--- src/rtl/cpu_types_pkg.sv ---
// cpu_types_pkg: machine word type shared by all pipeline stages.
package cpu_types_pkg;
    typedef logic [31:0] word_t;
endpackage

--- src/rtl/custom_types_pkg.sv ---
// custom_types_pkg: fetch/decode pipeline register layout and fetch FSM states.
package custom_types_pkg;
    import cpu_types_pkg::*;
    typedef struct packed {
        word_t imemload;
        word_t NPC;
        logic  valid;
    } fetch_t;
    typedef enum logic [1:0] {RUN, PEND, HALTED} fetch_state_t;
endpackage

--- src/rtl/fetch_if.sv ---
// fetch_if: fetch stage signal bundle.
//   FE: memory handshake, hazard controls, redirect/halt in; imemREN, imemaddr, fetch_p out.
//   DE: decode reads fetch_p.
interface fetch_if;
    import cpu_types_pkg::*;
    import custom_types_pkg::*;
    logic   ihit, freeze, flush, redirect, halt, imemREN;
    word_t  imemload, redirect_addr, imemaddr;
    fetch_t fetch_p;
    modport FE (
        input  ihit, imemload, freeze, flush, redirect, redirect_addr, halt,
        output imemREN, imemaddr, fetch_p
    );
    modport DE (input fetch_p);
endinterface

--- src/rtl/program_counter.sv ---
// program_counter: PC and pending-redirect registers with the next-PC mux.
//   CLK/RST: clock, async active-high reset.
//   adv_i: PC+4; jmp_i: PC <= tgt_i; go_i: PC <= pending target; pend_ld_i: latch tgt_i.
//   tgt_i: redirect target (low two bits dropped); pc_o: current PC.
module program_counter
    import cpu_types_pkg::*;
#(
    parameter word_t PC_INIT = 32'h0000_0000
) (
    input  logic  CLK,
    input  logic  RST,
    input  logic  adv_i,
    input  logic  jmp_i,
    input  logic  go_i,
    input  logic  pend_ld_i,
    input  word_t tgt_i,
    output word_t pc_o
);
    word_t pc_q, pc_d, pend_q, pend_d, tgt;

    assign tgt  = {tgt_i[31:2], 2'b00};
    assign pc_o = pc_q;

    always_comb begin
        pc_d   = jmp_i ? tgt : go_i ? pend_q : adv_i ? pc_q + 32'd4 : pc_q;
        pend_d = pend_ld_i ? tgt : pend_q;
    end

    always_ff @(posedge CLK or posedge RST) begin
        if (RST) begin
            pc_q   <= PC_INIT;
            pend_q <= '0;
        end else begin
            pc_q   <= pc_d;
            pend_q <= pend_d;
        end
    end
endmodule

--- src/rtl/fetch_stage.sv ---
// fetch_stage: instruction fetch with redirect-while-outstanding handling.
//   CLK/RST: clock, async active-high reset.
//   fif (FE): ihit/imemload from memory, freeze/flush/redirect/halt controls;
//             drives imemREN, imemaddr (= PC) and the fetch_p register toward decode.
module fetch_stage
    import cpu_types_pkg::*;
    import custom_types_pkg::*;
#(
    parameter word_t PC_INIT = 32'h0000_0000
) (
    input logic CLK,
    input logic RST,
    fetch_if.FE fif
);
    fetch_state_t state_q, state_d;
    fetch_t       fp_q, fp_d;
    word_t        pc;
    logic         run, pend, live, adv, jmp, go, pend_ld;

    program_counter #(.PC_INIT(PC_INIT)) u_pc (
        .CLK       (CLK),
        .RST       (RST),
        .adv_i     (adv),
        .jmp_i     (jmp),
        .go_i      (go),
        .pend_ld_i (pend_ld),
        .tgt_i     (fif.redirect_addr),
        .pc_o      (pc)
    );

    always_comb begin
        run     = state_q == RUN;
        pend    = state_q == PEND;
        live    = (run || pend) && !fif.halt;
        // A redirect landing with ihit jumps straight away (in PEND it is the youngest, so it wins).
        jmp     = live && fif.redirect && fif.ihit;
        // Without ihit the memory still owns imemaddr, so the target is parked instead.
        pend_ld = live && fif.redirect && !fif.ihit;
        go      = live && pend && fif.ihit;
        adv     = live && run && !fif.redirect && !fif.flush && !fif.freeze && fif.ihit;
        state_d = !(run || pend) ? state_q :
                  fif.halt       ? HALTED  :
                  pend_ld        ? PEND    :
                  fif.ihit       ? RUN     : state_q;
        // The word returned in PEND belongs to the squashed path and is dropped.
        fp_d    = !(run || pend) ? fp_q :
                  (fif.halt || fif.redirect || fif.flush || (pend && fif.ihit)) ? '0 :
                  adv ? {fif.imemload, pc + 32'd4, 1'b1} : fp_q;
    end

    always_ff @(posedge CLK or posedge RST) begin
        if (RST) begin
            state_q <= RUN;
            fp_q    <= '0;
        end else begin
            state_q <= state_d;
            fp_q    <= fp_d;
        end
    end

    assign fif.imemaddr = pc;
    assign fif.imemREN  = (state_q != HALTED) && !RST;
    assign fif.fetch_p  = fp_q;
endmodule
--- src/flat_wrapper.sv ---
// flat-port wrapper written by rule: the top's interface ports become plain ports
module fetch_stage_flat import cpu_types_pkg::*; import custom_types_pkg::*;
#(
    parameter word_t PC_INIT = 32'h0000_0000
)
  (CLK, RST, fif_ihit, fif_imemload, fif_freeze, fif_flush, fif_redirect, fif_redirect_addr, fif_halt, fif_imemREN, fif_imemaddr, fif_fetch_p);
  fetch_if fif_i ();
  input logic CLK;
  input logic RST;
  input wire logic [$bits(fif_i.ihit)-1:0] fif_ihit;
  input wire logic [$bits(fif_i.imemload)-1:0] fif_imemload;
  input wire logic [$bits(fif_i.freeze)-1:0] fif_freeze;
  input wire logic [$bits(fif_i.flush)-1:0] fif_flush;
  input wire logic [$bits(fif_i.redirect)-1:0] fif_redirect;
  input wire logic [$bits(fif_i.redirect_addr)-1:0] fif_redirect_addr;
  input wire logic [$bits(fif_i.halt)-1:0] fif_halt;
  output wire logic [$bits(fif_i.imemREN)-1:0] fif_imemREN;
  output wire logic [$bits(fif_i.imemaddr)-1:0] fif_imemaddr;
  output wire logic [$bits(fif_i.fetch_p)-1:0] fif_fetch_p;
  assign fif_i.ihit = fif_ihit;
  assign fif_i.imemload = fif_imemload;
  assign fif_i.freeze = fif_freeze;
  assign fif_i.flush = fif_flush;
  assign fif_i.redirect = fif_redirect;
  assign fif_i.redirect_addr = fif_redirect_addr;
  assign fif_i.halt = fif_halt;
  assign fif_imemREN = fif_i.imemREN;
  assign fif_imemaddr = fif_i.imemaddr;
  assign fif_fetch_p = fif_i.fetch_p;
  fetch_stage #(.PC_INIT(PC_INIT)) u_core (.CLK(CLK), .RST(RST), .fif(fif_i));
endmodule
--- config.mk ---
export PLATFORM = asap7
export DESIGN_NAME = fetch_stage_flat
export DESIGN_NICKNAME = d
export VERILOG_FILES = /design/src/rtl/cpu_types_pkg.sv /design/src/rtl/custom_types_pkg.sv /design/src/rtl/fetch_if.sv /design/src/rtl/program_counter.sv /design/src/rtl/fetch_stage.sv /design/src/flat_wrapper.sv
export SDC_FILE = /design/constraint.sdc
export NUM_CORES = 1
export LEC_CHECK = 0
export ABC_AREA = 1
export BUFFER_PORTS_ARGS = -buffer_cell BUFx2_ASAP7_75t_R
export CAP_MARGIN = 10
export CORE_MARGIN = 0.75
export CORE_UTILIZATION = 50
export CORNER = TC
export CTS_CLUSTER_SIZE = 12
export DETAILED_ROUTE_END_ITERATION = 10
export MAX_ROUTING_LAYER = M5
export PLACE_DENSITY = 0.75
export SLEW_MARGIN = 20
export SYNTH_ARGS = -nofsm -noshare
export SYNTH_HDL_FRONTEND = slang
export SYNTH_SLANG_ARGS = --single-unit
--- constraint.sdc ---
# times in ps, capacitances in fF
create_clock -name CLK -period 696 [get_ports CLK]
set_input_delay 34.8 -clock CLK [delete_from_list [all_inputs] [get_ports CLK]]
set_output_delay 34.8 -clock CLK [all_outputs]
set_load 1 [all_outputs]
== After elaboration in Yosys (flattened, before gate mapping) ==
Cells that the tools add are included.

* $add $sub $neg: 1
* Multiply operators: 0
* Div/mod/pow operators: 0
* Order comparisons: 0
* Equal/unequal tests: 2
* Shift-type cells: 0
* Multiplexer cells: 8
* Bitwise logic cells: 0
* Reductions and logical operators: 29

{| class="wikitable"
|+ Operator list
! kind !! count
|-
| $mux W65 || 2
|-
| $mux W32 || 3
|-
| $add A32 B3 Y32 const B || 1
|-
| $logic_and A1 B1 Y1 || 13
|-
| $logic_not A1 Y1 || 6
|-
| $mux W2 || 3
|-
| $reduce_bool A3 Y1 || 2
|-
| $logic_or A1 B1 Y1 || 4
|-
| $reduce_and A2 Y1 || 2
|-
| $eq A2 B1 Y1 const B || 1
|-
| $logic_not A2 Y1 || 1
|-
| $ne A2 B2 Y1 const B || 1
|-
| $reduce_bool A2 Y1 || 1
|}

* Flip-flop bits (word level): 129
* Bits in latches: 0
* Bits in writable memories: 0
* ROM bits: 0
* Input bits: 71
* Output and inout bits: 98
* Memories: 0

== Longest topological paths before layout ==
Gate-level depths: netlist (run 1).

* Depth after elaboration: 11
* Depth in mapped cells: 10
* Mapped depth without buffers: 9

== By module ==
Synthesis (run 1) repeated with hierarchy kept, for this count alone.

* Cells, all modules: 876
* Area, all modules: 119.192 um^2

{| class="wikitable"
|+ Modules (own cells, without submodules)
! module !! instances !! cells each !! area each (um^2) !! seq. area each (um^2)
|-
| fetch_stage || 1 || 445 || 60.697 || 25.398
|-
| program_counter || 1 || 431 || 58.495 || 22.745
|}

== Worst setup path after synthesis (run 1) ==
Ideal clock, no wire load.

* Path type: input to output
* Start point: input port RST
* End point: output port fif_imemREN
* Arrival time: 491.9 ps
* Required time: 661.2 ps
* Path slack: 169.3 ps
* Cell stages on the path: 2
* Cells stage by stage: INVx1 OA21x2

* Word-level cells in the longest chain between the ends: 2

{| class="wikitable"
|+ Ends and longest elaborated chain
! element !! line !! text
|-
| start, declared || flat_wrapper.sv:9 || <nowiki>input logic RST;</nowiki>
|-
| $logic_not A1 Y1 (no source line) || -- ||
|-
| $logic_and A1 B1 Y1 || fetch_stage.sv:62 || <nowiki>assign fif.imemREN = (state_q != HALTED) && !RST;</nowiki>
|-
| end, declared || flat_wrapper.sv:17 || <nowiki>output wire logic [$bits(fif_i.imemREN)-1:0] fif_imemREN;</nowiki>
|}

No other way between the ends.

== Worst setup path in the final report (run 1) ==
* Start point: register u_core.state_q[1]
* End point: register u_core.fp_q (netlist bit u_core.fif.fetch_p[6])

* Word-level cells in the longest chain between the ends: 10
* Elaborated cells on any way between the ends: 14
* Classes of those cells: eq/ne (1); mux (1); reduce/logical (12)

{| class="wikitable"
|+ Ends and longest elaborated chain
! element !! line !! text
|-
| start, declared || fetch_stage.sv:15 || <nowiki>fetch_state_t state_q, state_d;</nowiki>
|-
| start signal, assigned || fetch_stage.sv:56 || <nowiki>state_q <= state_d;</nowiki>
|-
| $eq A2 B1 Y1 / $logic_not A2 Y1 (equally long branches) || fetch_stage.sv:33, fetch_stage.sv:32 ||
|-
| $logic_or A1 B1 Y1 || fetch_stage.sv:34, fetch_stage.sv:46 ||
|-
| $logic_and A1 B1 Y1 || fetch_stage.sv:34 || <nowiki>live = (run || pend) && !fif.halt;</nowiki>
|-
| $logic_and A1 B1 Y1 (5 in a row) || fetch_stage.sv:40 || <nowiki>adv = live && run && !fif.redirect && !fif.flush && !fif.freeze && fif.ihit;</nowiki>
|-
| $reduce_bool A2 Y1 (no source line) || -- ||
|-
| $reduce_and A2 Y1 (no source line) || -- ||
|-
| end signal, assigned || fetch_stage.sv:57 || <nowiki>fp_q <= fp_d;</nowiki>
|-
| end, declared || fetch_stage.sv:16 || <nowiki>fetch_t fp_q, fp_d;</nowiki>
|}

Several ways; a longest one is shown, not always the timed one.
A chain may end at the register's enable or synchronous reset.

==> impl_metrics.yaml, run 1 <==
status:
  status: "complete, no violations"
clocking:
  cts.sinks: 125
  ctsRootBufferMaster: "BUFx4"
  htree_levels: 4
  cts_resized: 0
  insertion_delay_ps: 86
  cts_buffers: 17
  clockBufferDepth: 2
  holdBufCountCts: 129
  cts_tree: "done"
  cts_setup_buffers: 0
  clk_pin_slew_worst_paths_ps: 16
worst_setup_path:
  cp-endpoint: "u_core.fif.fetch_p[6]$_DFFE_PP0P_"
  r2r_slack_ps: 183
  worstSetupStartpoint: "u_core.state_q[1]$_DFFE_PP0P_"
  crit_arrival_ps: 570
  r2r_cells: 10
  crit_type: "reg -> reg"
  endpoint_kind: "register"
  crit_required_ps: 752
  r2r-end: "u_core.fif.fetch_p[6]$_DFFE_PP0P_"
  r2r-start: "u_core.state_q[1]$_DFFE_PP0P_"
  cp-start-kind: "register"
  critPathMaxFanout: 46
placement:
  post-place-ws_ps: 202
  gp_congestion: 0.590
  place_inst: 1081
  dpl_cell_area_sq_um: 120
  portBuffers: 162
  place_hpwl_um: 1590
routing:
  drt_iter0_markers: 114
  wl_um: 2260
  wl_m4_um: 199
  remaining_drc_errors: 0
  wire_per_inst_um: 1.81
  vias_per_cell: 6.27
  via_count: 7830
  wl_m2_um: 858
  route.antenna.remaining_nets: 0
  dr.pass1.iters: 4
  wl_m3_um: 1080
die:
  ios: 169
  start_util_pct: 51.0
  die_x_um: 15.8
  dieHeight_um: 15.8
  core_sq_um: 200
  die_area_sq_um: 249
  rows: 52
timing:
  relSlewSlack_pct: 30.7
  drv_slew: 0
  fin_worst_skew_ps: 7.43
  fin_setup_tns_ps: 0
  period_share_pct: 73.8
  finalSetupViolCount: 0
  min_period_ps: 513
  setup_ws_ps: 183
  finalHoldViolations: 0
  max_freq_ghz: 1.95
  worst_pin_slew_ps: 222
  rsz0062_at_grt: "no"
power:
  p_per_area_nw_per_um2: 3490
  leakage_nw: 106
  ir_drop_mv: 1.40
layout:
  fin_util_pct: 67.3
  drive_gt1_share_pct: 35.3
  area_growth_pct: 32.1
  final_nets: 1203
  fin_area_sq_um: 135
  finalNonFillerCells: 1248
  antennaDiodeCount: 0
logic_synthesis:
  yosysSeqAreaShare_pct: 46.5
  ys_types: 28
  yosys_warnings: 1
  synth_seq_cells: 125
  postSynthAreaPerCell_sq_um: 0.142
  netlist_instances: 720
  syn-cell-area_sq_um: 102
global_route:
  grt.total_usage_pct: 14.9
  grt_pass1_vias: 7460
  grt_max_degree: 98
  grt_pass1_wl_um: 3610
  grt_overflow: 0
flow_run:
  max_cap_violations: 0
min_path:
  min_path_type: "in -> reg"
==> report_power, final <==
group / internal (mW) / total [mW] / switching (mW)
Combinational: 0.0395 / 0.0789 / 0.0393
Clock: 0.112 / 0.213 / 0.101
Sequential: 0.169 / 0.179 / 0.0103
==> logic make-up (layout without fill, tap and decap cells) <==
family          Yosys count  after routing  synth area share [%]
compound gates          213            213                  23.8
xor+xnor                 18             18                  2.83
buf+inv                 151            448                  8.16
flops                   125            125                  46.5
other cells               2            129                0.0858
simple gates            211            211                  18.7
==> state kept, by name, summed over array words and instances, names as in the netlist <==
register and count:
u_core.u_pc.pc_o 30, u_core.state_q 2, u_core.u_pc.pend_q 30, u_core.fif.fetch_p 63
==> metal layers <==
metal | part of all wire (%) | track usage (%)
M2 | 38 | 27.5
M3 | 48 | 22.5
M4 | 8.8 | 2.89
M5 | 5.2 | 3.52
M6 | 0 | -
M7 | 0 | -
==> synth_stat cells <==
| cell | n | share of area [%] |
|---|---|---|
| OR4x1 | 1 | 0.10 |
| INVx3 | 2 | 0.14 |
| NOR2x2 | 3 | 0.43 |
| INVx2 | 1 | 0.057 |
| AO22x1 | 45 | 5.8 |
| OA21x2 | 3 | 0.30 |
| TIELOx1 | 1 | 0.043 |
| TIEHIx1 | 1 | 0.043 |
| INVx1 | 107 | 4.6 |
| OAI21x1 | 25 | 2.9 |
| BUFx4f | 3 | 0.34 |
| OAI22x1 | 9 | 1.3 |
| BUFx3 | 2 | 0.17 |
| DFFASRHQNx1 | 125 | 46 |
| AOI21x1 | 69 | 7.9 |
| NAND2x1 | 54 | 4.6 |
| AOI22x1 | 5 | 0.71 |
| OR3x1 | 16 | 1.4 |
| BUFx6f | 4 | 0.57 |
| AND3x1 | 9 | 0.77 |
| BUFx2 | 32 | 2.3 |
| AND2x2 | 37 | 3.2 |
| XOR2x2 | 18 | 2.8 |
| AO21x1 | 56 | 4.8 |
| NOR3x1 | 3 | 0.47 |
| OA211x2 | 1 | 0.11 |
| NAND3x1 | 3 | 0.47 |
| NOR2x1 | 85 | 7.3 |
==> worst max-delay path, cell delays in order, from the launching register on <==
cell	delay [ps]
DFFASRHQNx1	78
INVx3	18
NOR2x2	16
AND3x1	20
NAND2x1	90
INVx2	18
BUFx3	46
OAI21x1	28
BUFx3	56
INVx3	55
OAI22x1	22
==> placed cells by master, fill, tap and decap left out, types with 2 or more instances in the layout <==
| cell | synthesis | routed |
|---|---|---|
| OA21x2 | 3 | 3 |
| NAND3x1 | 3 | 3 |
| AND3x1 | 9 | 9 |
| AOI22x1 | 5 | 5 |
| OR3x1 | 16 | 16 |
| INVx6 | 0 | 5 |
| DFFASRHQNx1 | 125 | 125 |
| TIEHIx1 | 1 | 125 |
| INVx1 | 107 | 106 |
| INVx4 | 0 | 2 |
| NOR2x2 | 3 | 3 |
| BUFx2 | 32 | 298 |
| INVx3 | 2 | 6 |
| BUFx3 | 2 | 8 |
| AO21x1 | 56 | 56 |
| NAND2x1 | 54 | 54 |
| TIELOx1 | 1 | 4 |
| NOR2x1 | 85 | 85 |
| XOR2x2 | 18 | 18 |
| INVx5 | 0 | 3 |
| BUFx10 | 0 | 16 |
| AOI21x1 | 69 | 69 |
| AO22x1 | 45 | 45 |
| NOR3x1 | 3 | 3 |
| OAI22x1 | 9 | 9 |
| AND2x2 | 37 | 37 |
| OAI21x1 | 25 | 25 |
==> through the flow <==
stage | hold WS (ps) | total power, mW
floorplan | 41.1 | 0.229
finish | 3.64 | 0.471
CTS | 1.18 | 0.471
global route | 0.146 | 0.486
detailed placement | 56.2 | 0.248
global placement | 55.9 | 0.248
==> final cells by class <==
| class | count | area [sq um] |
|---|---|---|
| Timing Repair Buffer | 307 | 22.6 |
| Multi-Input combinational cell | 442 | 46.2 |
| Tie cell | 129 | 5.64 |
| Inverter | 110 | 4.91 |
| Sequential cell | 125 | 47.4 |
| Tap cell | 104 | 3.03 |
| Fill cell | 1077 | 65.4 |
| Clock buffer | 17 | 3.37 |
| Clock inverter | 14 | 1.60 |
==> how the worst min path moves through the flow <==
stage | to | startpoint | cells past startpoint
6_report | u_core.u_pc.pc_o[4]$_DFFE_PP0P_ | fif_redirect_addr[4] | 5
5_1_grt | u_core.fif.fetch_p[55]$_DFFE_PP0P_ | fif_imemload[22] | 4
4_1_cts | u_core.fif.fetch_p[36]$_DFFE_PP0P_ | RST | 4
3_5_place_dp | u_core.fif.fetch_p[16]$_DFFE_PP0P_ | u_core.fif.fetch_p[16]$_DFFE_PP0P_ | 1
3_3_place_gp | u_core.fif.fetch_p[17]$_DFFE_PP0P_ | u_core.fif.fetch_p[17]$_DFFE_PP0P_ | 1
2_1_floorplan | u_core.state_q[1]$_DFFE_PP0P_ | fif_halt | 2
Note: power is estimated with default switching activity, not from simulation.
==> run 2, diff against run 1 <==
Clock period 696 ps to 500 ps, I/O delays scaled along.
==> run 2 against run 1 <==
  * The run now ends with negative hold slack unresolved
  * Routed wire length up 4.7%
  * Flip-flop and latch count unchanged
  * Non-clock buffer count up 75
  * Clock power up 41%
  * Clock skew down 0.11 ps
  * Sequential share of layout area down 1.3 points
  * Die area unchanged
  * First-iteration DRC count up 130%
  * Cell count up 6.0%
  * Register-to-register slack worse by 87 ps
  * Critical path type unchanged
  * Highest routed layer unchanged
==> impl_metrics.yaml, run 2 (same netlist as run 1, synthesis figures left out) <==
clocking:
  cts.sinks: 125
  clockBufferDepth: 2
  insertion_delay_ps: 85
  ctsRootBufferMaster: "BUFx4"
  cts_tree: "done"
  clk_pin_slew_worst_paths_ps: 15
  cts_buffers: 17
  htree_levels: 4
  cts_setup_buffers: 0
placement:
  gp_congestion: 0.613
  dpl_cell_area_sq_um: 120
  place_hpwl_um: 1600
  portBuffers: 162
min_path:
  min_path_type: "in -> async"
layout:
  register_area_sq_um: 47.4
  final_nets: 1278
  fin_area_sq_um: 140
  drive_gt1_share_pct: 39.3
  antennaDiodeCount: 0
  largest_reg_flops: 63
  final_common_cell: "BUFx2"
  fillers: 1014
  area_growth_pct: 37.3
  multi_input_area_sq_um: 46.2
  final_cell_mix: "BUFx2, DFFASRHQNx1, TIEHIx1"
  fin_util_pct: 70.0
routing:
  vias_per_cell: 6.31
  wl_um: 2370
  drt_iter0_markers: 265
  wire_per_inst_um: 1.79
  dr.pass1.iters: 4
  via_count: 8346
  route.antenna.remaining_nets: 0
  remaining_drc_errors: 0
worst_setup_path:
  cp-start-kind: "register"
  critPathMaxFanout: 42
  worstSetupStartpoint: "u_core.state_q[1]$_DFFE_PP0P_"
  crit_required_ps: 565
  endpoint_kind: "register"
  crit_type: "reg -> reg"
  crit_arrival_ps: 469
  r2r-start: "u_core.state_q[1]$_DFFE_PP0P_"
timing:
  fin_setup_tns_ps: 0
  max_freq_ghz: 2.48
  relSlewSlack_pct: 31.0
  period_share_pct: 80.8
  finalHoldViolations: 2
  drv_slew: 0
  fin_worst_skew_ps: 7.33
  holdWs_ps: -0.131
  min_period_ps: 404
  worst_pin_slew_ps: 221
  finalSetupViolCount: 0
  rsz0062_at_grt: "no"
power:
  p_total_uw: 668
  leakage_nw: 115
  ir_drop_mv: 2.24
  p_per_area_nw_per_um2: 4770
die:
  core_sq_um: 200
  dieHeight_um: 15.8
  ios: 169
  rows: 52
  die_area_sq_um: 249
  die_x_um: 15.8
  start_util_pct: 51.0
global_route:
  grt_overflow: 0
  grt_pass1_vias: 7822
  grt_max_degree: 67
  grt_pass1_wl_um: 3790
  grt.total_usage_pct: 15.4
status:
  violations: "negative hold slack"
  status: "finished with violations"
flow_run:
  max_cap_violations: 0
[run 2: area by class of cell]
class	count	share of cell area (%)
Multi-Input combinational cell	442	33.0
Tap cell	104	2.17
Sequential cell	125	33.8
Clock buffer	19	2.70
Timing Repair Buffer	382	20.0
Tie cell	129	4.03
Inverter	110	3.51
Clock inverter	12	0.760
[run 2: per-stage QoR]
stage / worst slack (ps) / cells
2_1_floorplan: 204 / 847
3_3_place_gp: 127 / 1084
3_5_place_dp: 124 / 1084
4_1_cts: 104 / 1316
5_1_grt: 81.0 / 1323
6_report: 96.0 / 1323
[run 2: path summary, 6_finish.rpt]
| check | endpoint | slack [ps] | cells after the start |
|---|---|---|---|
| max in group asynchronous | u_core.u_pc.pc_o[23]$_DFFE_PP0P_ | 428 | 3 |
| min | u_core.fif.fetch_p[46]$_DFFE_PP0P_ | -0.1 | 3 |
| max reg2reg | u_core.u_pc.pc_o[8]$_DFFE_PP0P_ | 96 | 10 |
| min in group CLK | u_core.u_pc.pc_o[27]$_DFFE_PP0P_ | 2 | 5 |
| min reg2reg | u_core.fif.fetch_p[18]$_DFFE_PP0P_ | 55 | 1 |
| max | u_core.u_pc.pc_o[8]$_DFFE_PP0P_ | 96 | 10 |
[run 2: timing repair]
action,in CTS,in global routing
hold buffers,201,7
gates resized for setup,0,0
hold endpoints to repair,94,7
[run 2: critical path: stages (launching register included)]
cell and delay, ps:
DFFASRHQNx1 79, INVx3 20, NOR2x2 17, AND3x1 20, NAND2x1 17, BUFx3 44, AND3x1 40, BUFx3 64
AOI22x1 21, BUFx2 31, NAND2x1 12
[run 2: where the power goes]
part | leakage (nW) | switching, mW | internal (mW)
registers | 21.5 | 0.0145 | 0.235
logic | 86.3 | 0.0574 | 0.0611
clock network | 6.90 | 0.133 | 0.168
total | 115 | 0.204 | 0.464
[run 2: layer usage]
metal / routed length, um / up-vias / GRT usage [%]
M3: 1160 / 492 / 23.7
M6: 0 / 0 / -
M2: 890 / 4559 / 28.2
M4: 205 / 127 / 2.59
M7: 0 / - / -
M1: - / 3168 / -
M5: 115 / 0 / 3.35
==> run 3, diff against run 2 <==
Settings changed: ABC_AREA 1 to 0, PLACE_DENSITY 0.75 to 0.79.
Clock period 500 ps to 360 ps, I/O delays scaled along.
==> run 3 against run 2 <==
  * Combinational power fell by 45%
  * Register-to-register slack worse by 88 ps
  * Critical path depth fell by 5
  * Area after synthesis shrank 8.7%
  * Clock power rose by 40%
  * The flow now finishes without violations
  * Count of clock-buffer cells in the layout grew 1
  * Flip-flop and latch count stayed put
  * First-iteration DRC count shrank 23%
  * Routed wire length rose by 2.0%
  * Non-clock buffer count grew 22
  * Global-route usage is 1.7 points higher
  * Via count is 1.8% lower
==> impl_metrics.yaml, run 3 <==
status:
  status: "complete, no violations"
routing:
  wl_m3_um: 1180
  route.antenna.remaining_nets: 0
  wl_m2_um: 833
  wire_per_inst_um: 1.94
  dr.pass1.iters: 4
  remaining_drc_errors: 0
  highest_layer: "M5"
  drt_iter0_markers: 204
  vias_per_cell: 6.60
  via_count: 8197
  wl_um: 2420
  wl_m4_um: 335
global_route:
  grt_pass1_vias: 7667
  grt_pass1_wl_um: 3810
  grt.total_usage_pct: 17.0
  grt_overflow: 0
  grt_max_degree: 61
worst_setup_path:
  path_buf_inv: 2
  crit_arrival_ps: 417
  slowest_stage: "DFFASRHQNx1"
  endpoint_kind: "register"
  critPathMaxFanout: 38
  r2r_cells: 5
  crit_required_ps: 424
  r2r-end: "u_core.fif.fetch_p[41]$_DFFE_PP0P_"
  worstSetupStartpoint: "u_core.state_q[1]$_DFFE_PP0P_"
  cp_cell_sequence: "AND3x1 > AND5x1 > BUFx3 > AO22x1 > BUFx2"
  r2r_slack_ps: 8
  cp-endpoint: "u_core.fif.fetch_p[41]$_DFFE_PP0P_"
  crit_type: "reg -> reg"
  cp-start-kind: "register"
  crit_family: "simple AND/OR/NAND/NOR gates"
  r2r-start: "u_core.state_q[1]$_DFFE_PP0P_"
  max_stage_delay_ps: 87
  cp.depth: 5
timing:
  fin_setup_tns_ps: 0
  worst_pin_slew_ps: 136
  finalSetupViolCount: 0
  max_freq_ghz: 2.84
  drv_slew: 0
  period_share_pct: 97.8
  finalHoldViolations: 0
  relSlewSlack_pct: 57.6
  holdWs_ps: 4.54
  fin_worst_skew_ps: 5.47
  min_period_ps: 352
  rsz0062_at_grt: "no"
logic_synthesis:
  ys_types: 34
  synth_top_cell_by_area: "DFFASRHQNx1"
  synth_seq_cells: 125
  netlist_instances: 622
  ys_top_cells_by_area: "DFFASRHQNx1, AO22x1, OA21x2, INVx1, NAND2x1"
  yosys.area.top_type_share_pct: 50.9
  yosysSeqAreaShare_pct: 50.9
  postSynthAreaPerCell_sq_um: 0.150
  syn-cell-area_sq_um: 93.2
  synthTopCellsByCount: "DFFASRHQNx1, INVx1, OA21x2, NAND2x1, AO22x1"
  yosys_warnings: 1
  yosysMostFrequentCell: "DFFASRHQNx1"
  synthArstFlopShare_pct: 100
  synth_flop_cell: "DFFASRHQNx1"
clocking:
  htree_levels: 4
  ctsRootBufferMaster: "BUFx4"
  cts.sinks: 125
  cts_resized: 0
  clockBufferDepth: 2
  insertion_delay_ps: 84
  cts_buffers: 17
  clk_pin_slew_worst_paths_ps: 14
  cts_tree: "done"
die:
  die_area_sq_um: 230
  ios: 169
  die_x_um: 15.2
  core_sq_um: 184
  start_util_pct: 50.7
  rows: 50
  dieHeight_um: 15.2
layout:
  final_nets: 1200
  largest_reg_flops: 63
  drive_gt1_share_pct: 47.5
  fillers: 892
  final_common_cell: "BUFx2"
  antennaDiodeCount: 0
  final_cell_mix: "BUFx2, DFFASRHQNx1, TIEHIx1"
  area_growth_pct: 43.5
power:
  ir_drop_mv: 2.70
  leakage_nw: 123
  p_per_area_nw_per_um2: 5710
flow_run:
  max_cap_violations: 0
min_path:
  min_path_type: "in -> reg"
  hold_start: "fif_halt"
placement:
  portBuffers: 162
  gp_congestion: 0.630
  place_hpwl_um: 1580
-- run 3: how the worst min path moves through the flow --
stage / endpoint / slack, ps / cells past startpoint
after global routing: u_core.u_pc.pc_o[9]$_DFFE_PP0P_ / 0.4 / 4
after detailed placement: u_core.fif.fetch_p[40]$_DFFE_PP0P_ / 44 / 2
after CTS: u_core.state_q[1]$_DFFE_PP0P_ / 1 / 5
after global placement: u_core.fif.fetch_p[40]$_DFFE_PP0P_ / 44 / 2
after floorplan: u_core.u_pc.pc_o[27]$_DFFE_PP0P_ / 25 / 2
final: u_core.state_q[1]$_DFFE_PP0P_ / 5 / 5
-- run 3: where the power goes --
group          switching [mW]  internal (mW)
Clock                   0.181          0.240
Combinational          0.0340         0.0319
Sequential           0.000186          0.276
Total                   0.216          0.547
-- run 3: stage by stage --
step / setup slack, ps / cells / total power [mW] / cell area, sq um / util [%]
finish: 7.90 / 1242 / 0.763 / 134 / 72.8
global route: 0.499 / 1242 / 0.783 / 134 / 72.8
CTS: 7.99 / 1242 / 0.765 / 134 / 72.8
detailed placement: 13.2 / 1007 / 0.321 / 114 / 62.0
global placement: 14.5 / 1007 / 0.321 / 114 / 62.0
floorplan: -11.7 / 749 / 0.304 / 98.7 / -
-- run 3: cell families (layout without fill, tap and decap cells) --
family,count (synthesis),after routing,synth area share (%)
other,2,129,0.0939
xor gates and xnor gates,19,19,3.27
AOI/OAI and AO/OA,190,190,24.4
DFF,125,125,50.9
and+or+nand+nor,129,129,12.6
buffers and inverters,157,550,8.79
-- run 3: area by class of cell --
cell class              instances  area (sq um)  area share [%]
flip-flops and latches        125          47.4            35.4
tie cells                     129          5.64            4.22
clock buffers                  20          3.92            2.93
clock inverters                12          1.05           0.785
repair buffers                404          30.3            22.6
inverters                     114          5.02            3.75
well taps                     100          2.92            2.18
multi-input cells             338          37.5            28.1
-- run 3: worst min-delay path, stage by stage --
cell and delay, ps:
BUFx2 15, BUFx2 19, BUFx2 20, INVx1 14, NAND2x1 14
-- run 3: routing by layer --
layer,vias up,global-route usage (%)
M7,-,-
M3,674,26.3
M6,0,-
M2,4434,30.5
M1,2999,-
M4,90,4.16
M5,0,3.27
-- run 3: what timing repair did --
item	in CTS	in global routing
hold buffers	203	0
endpoints found under the hold margin	124	0
setup buffers	0	0
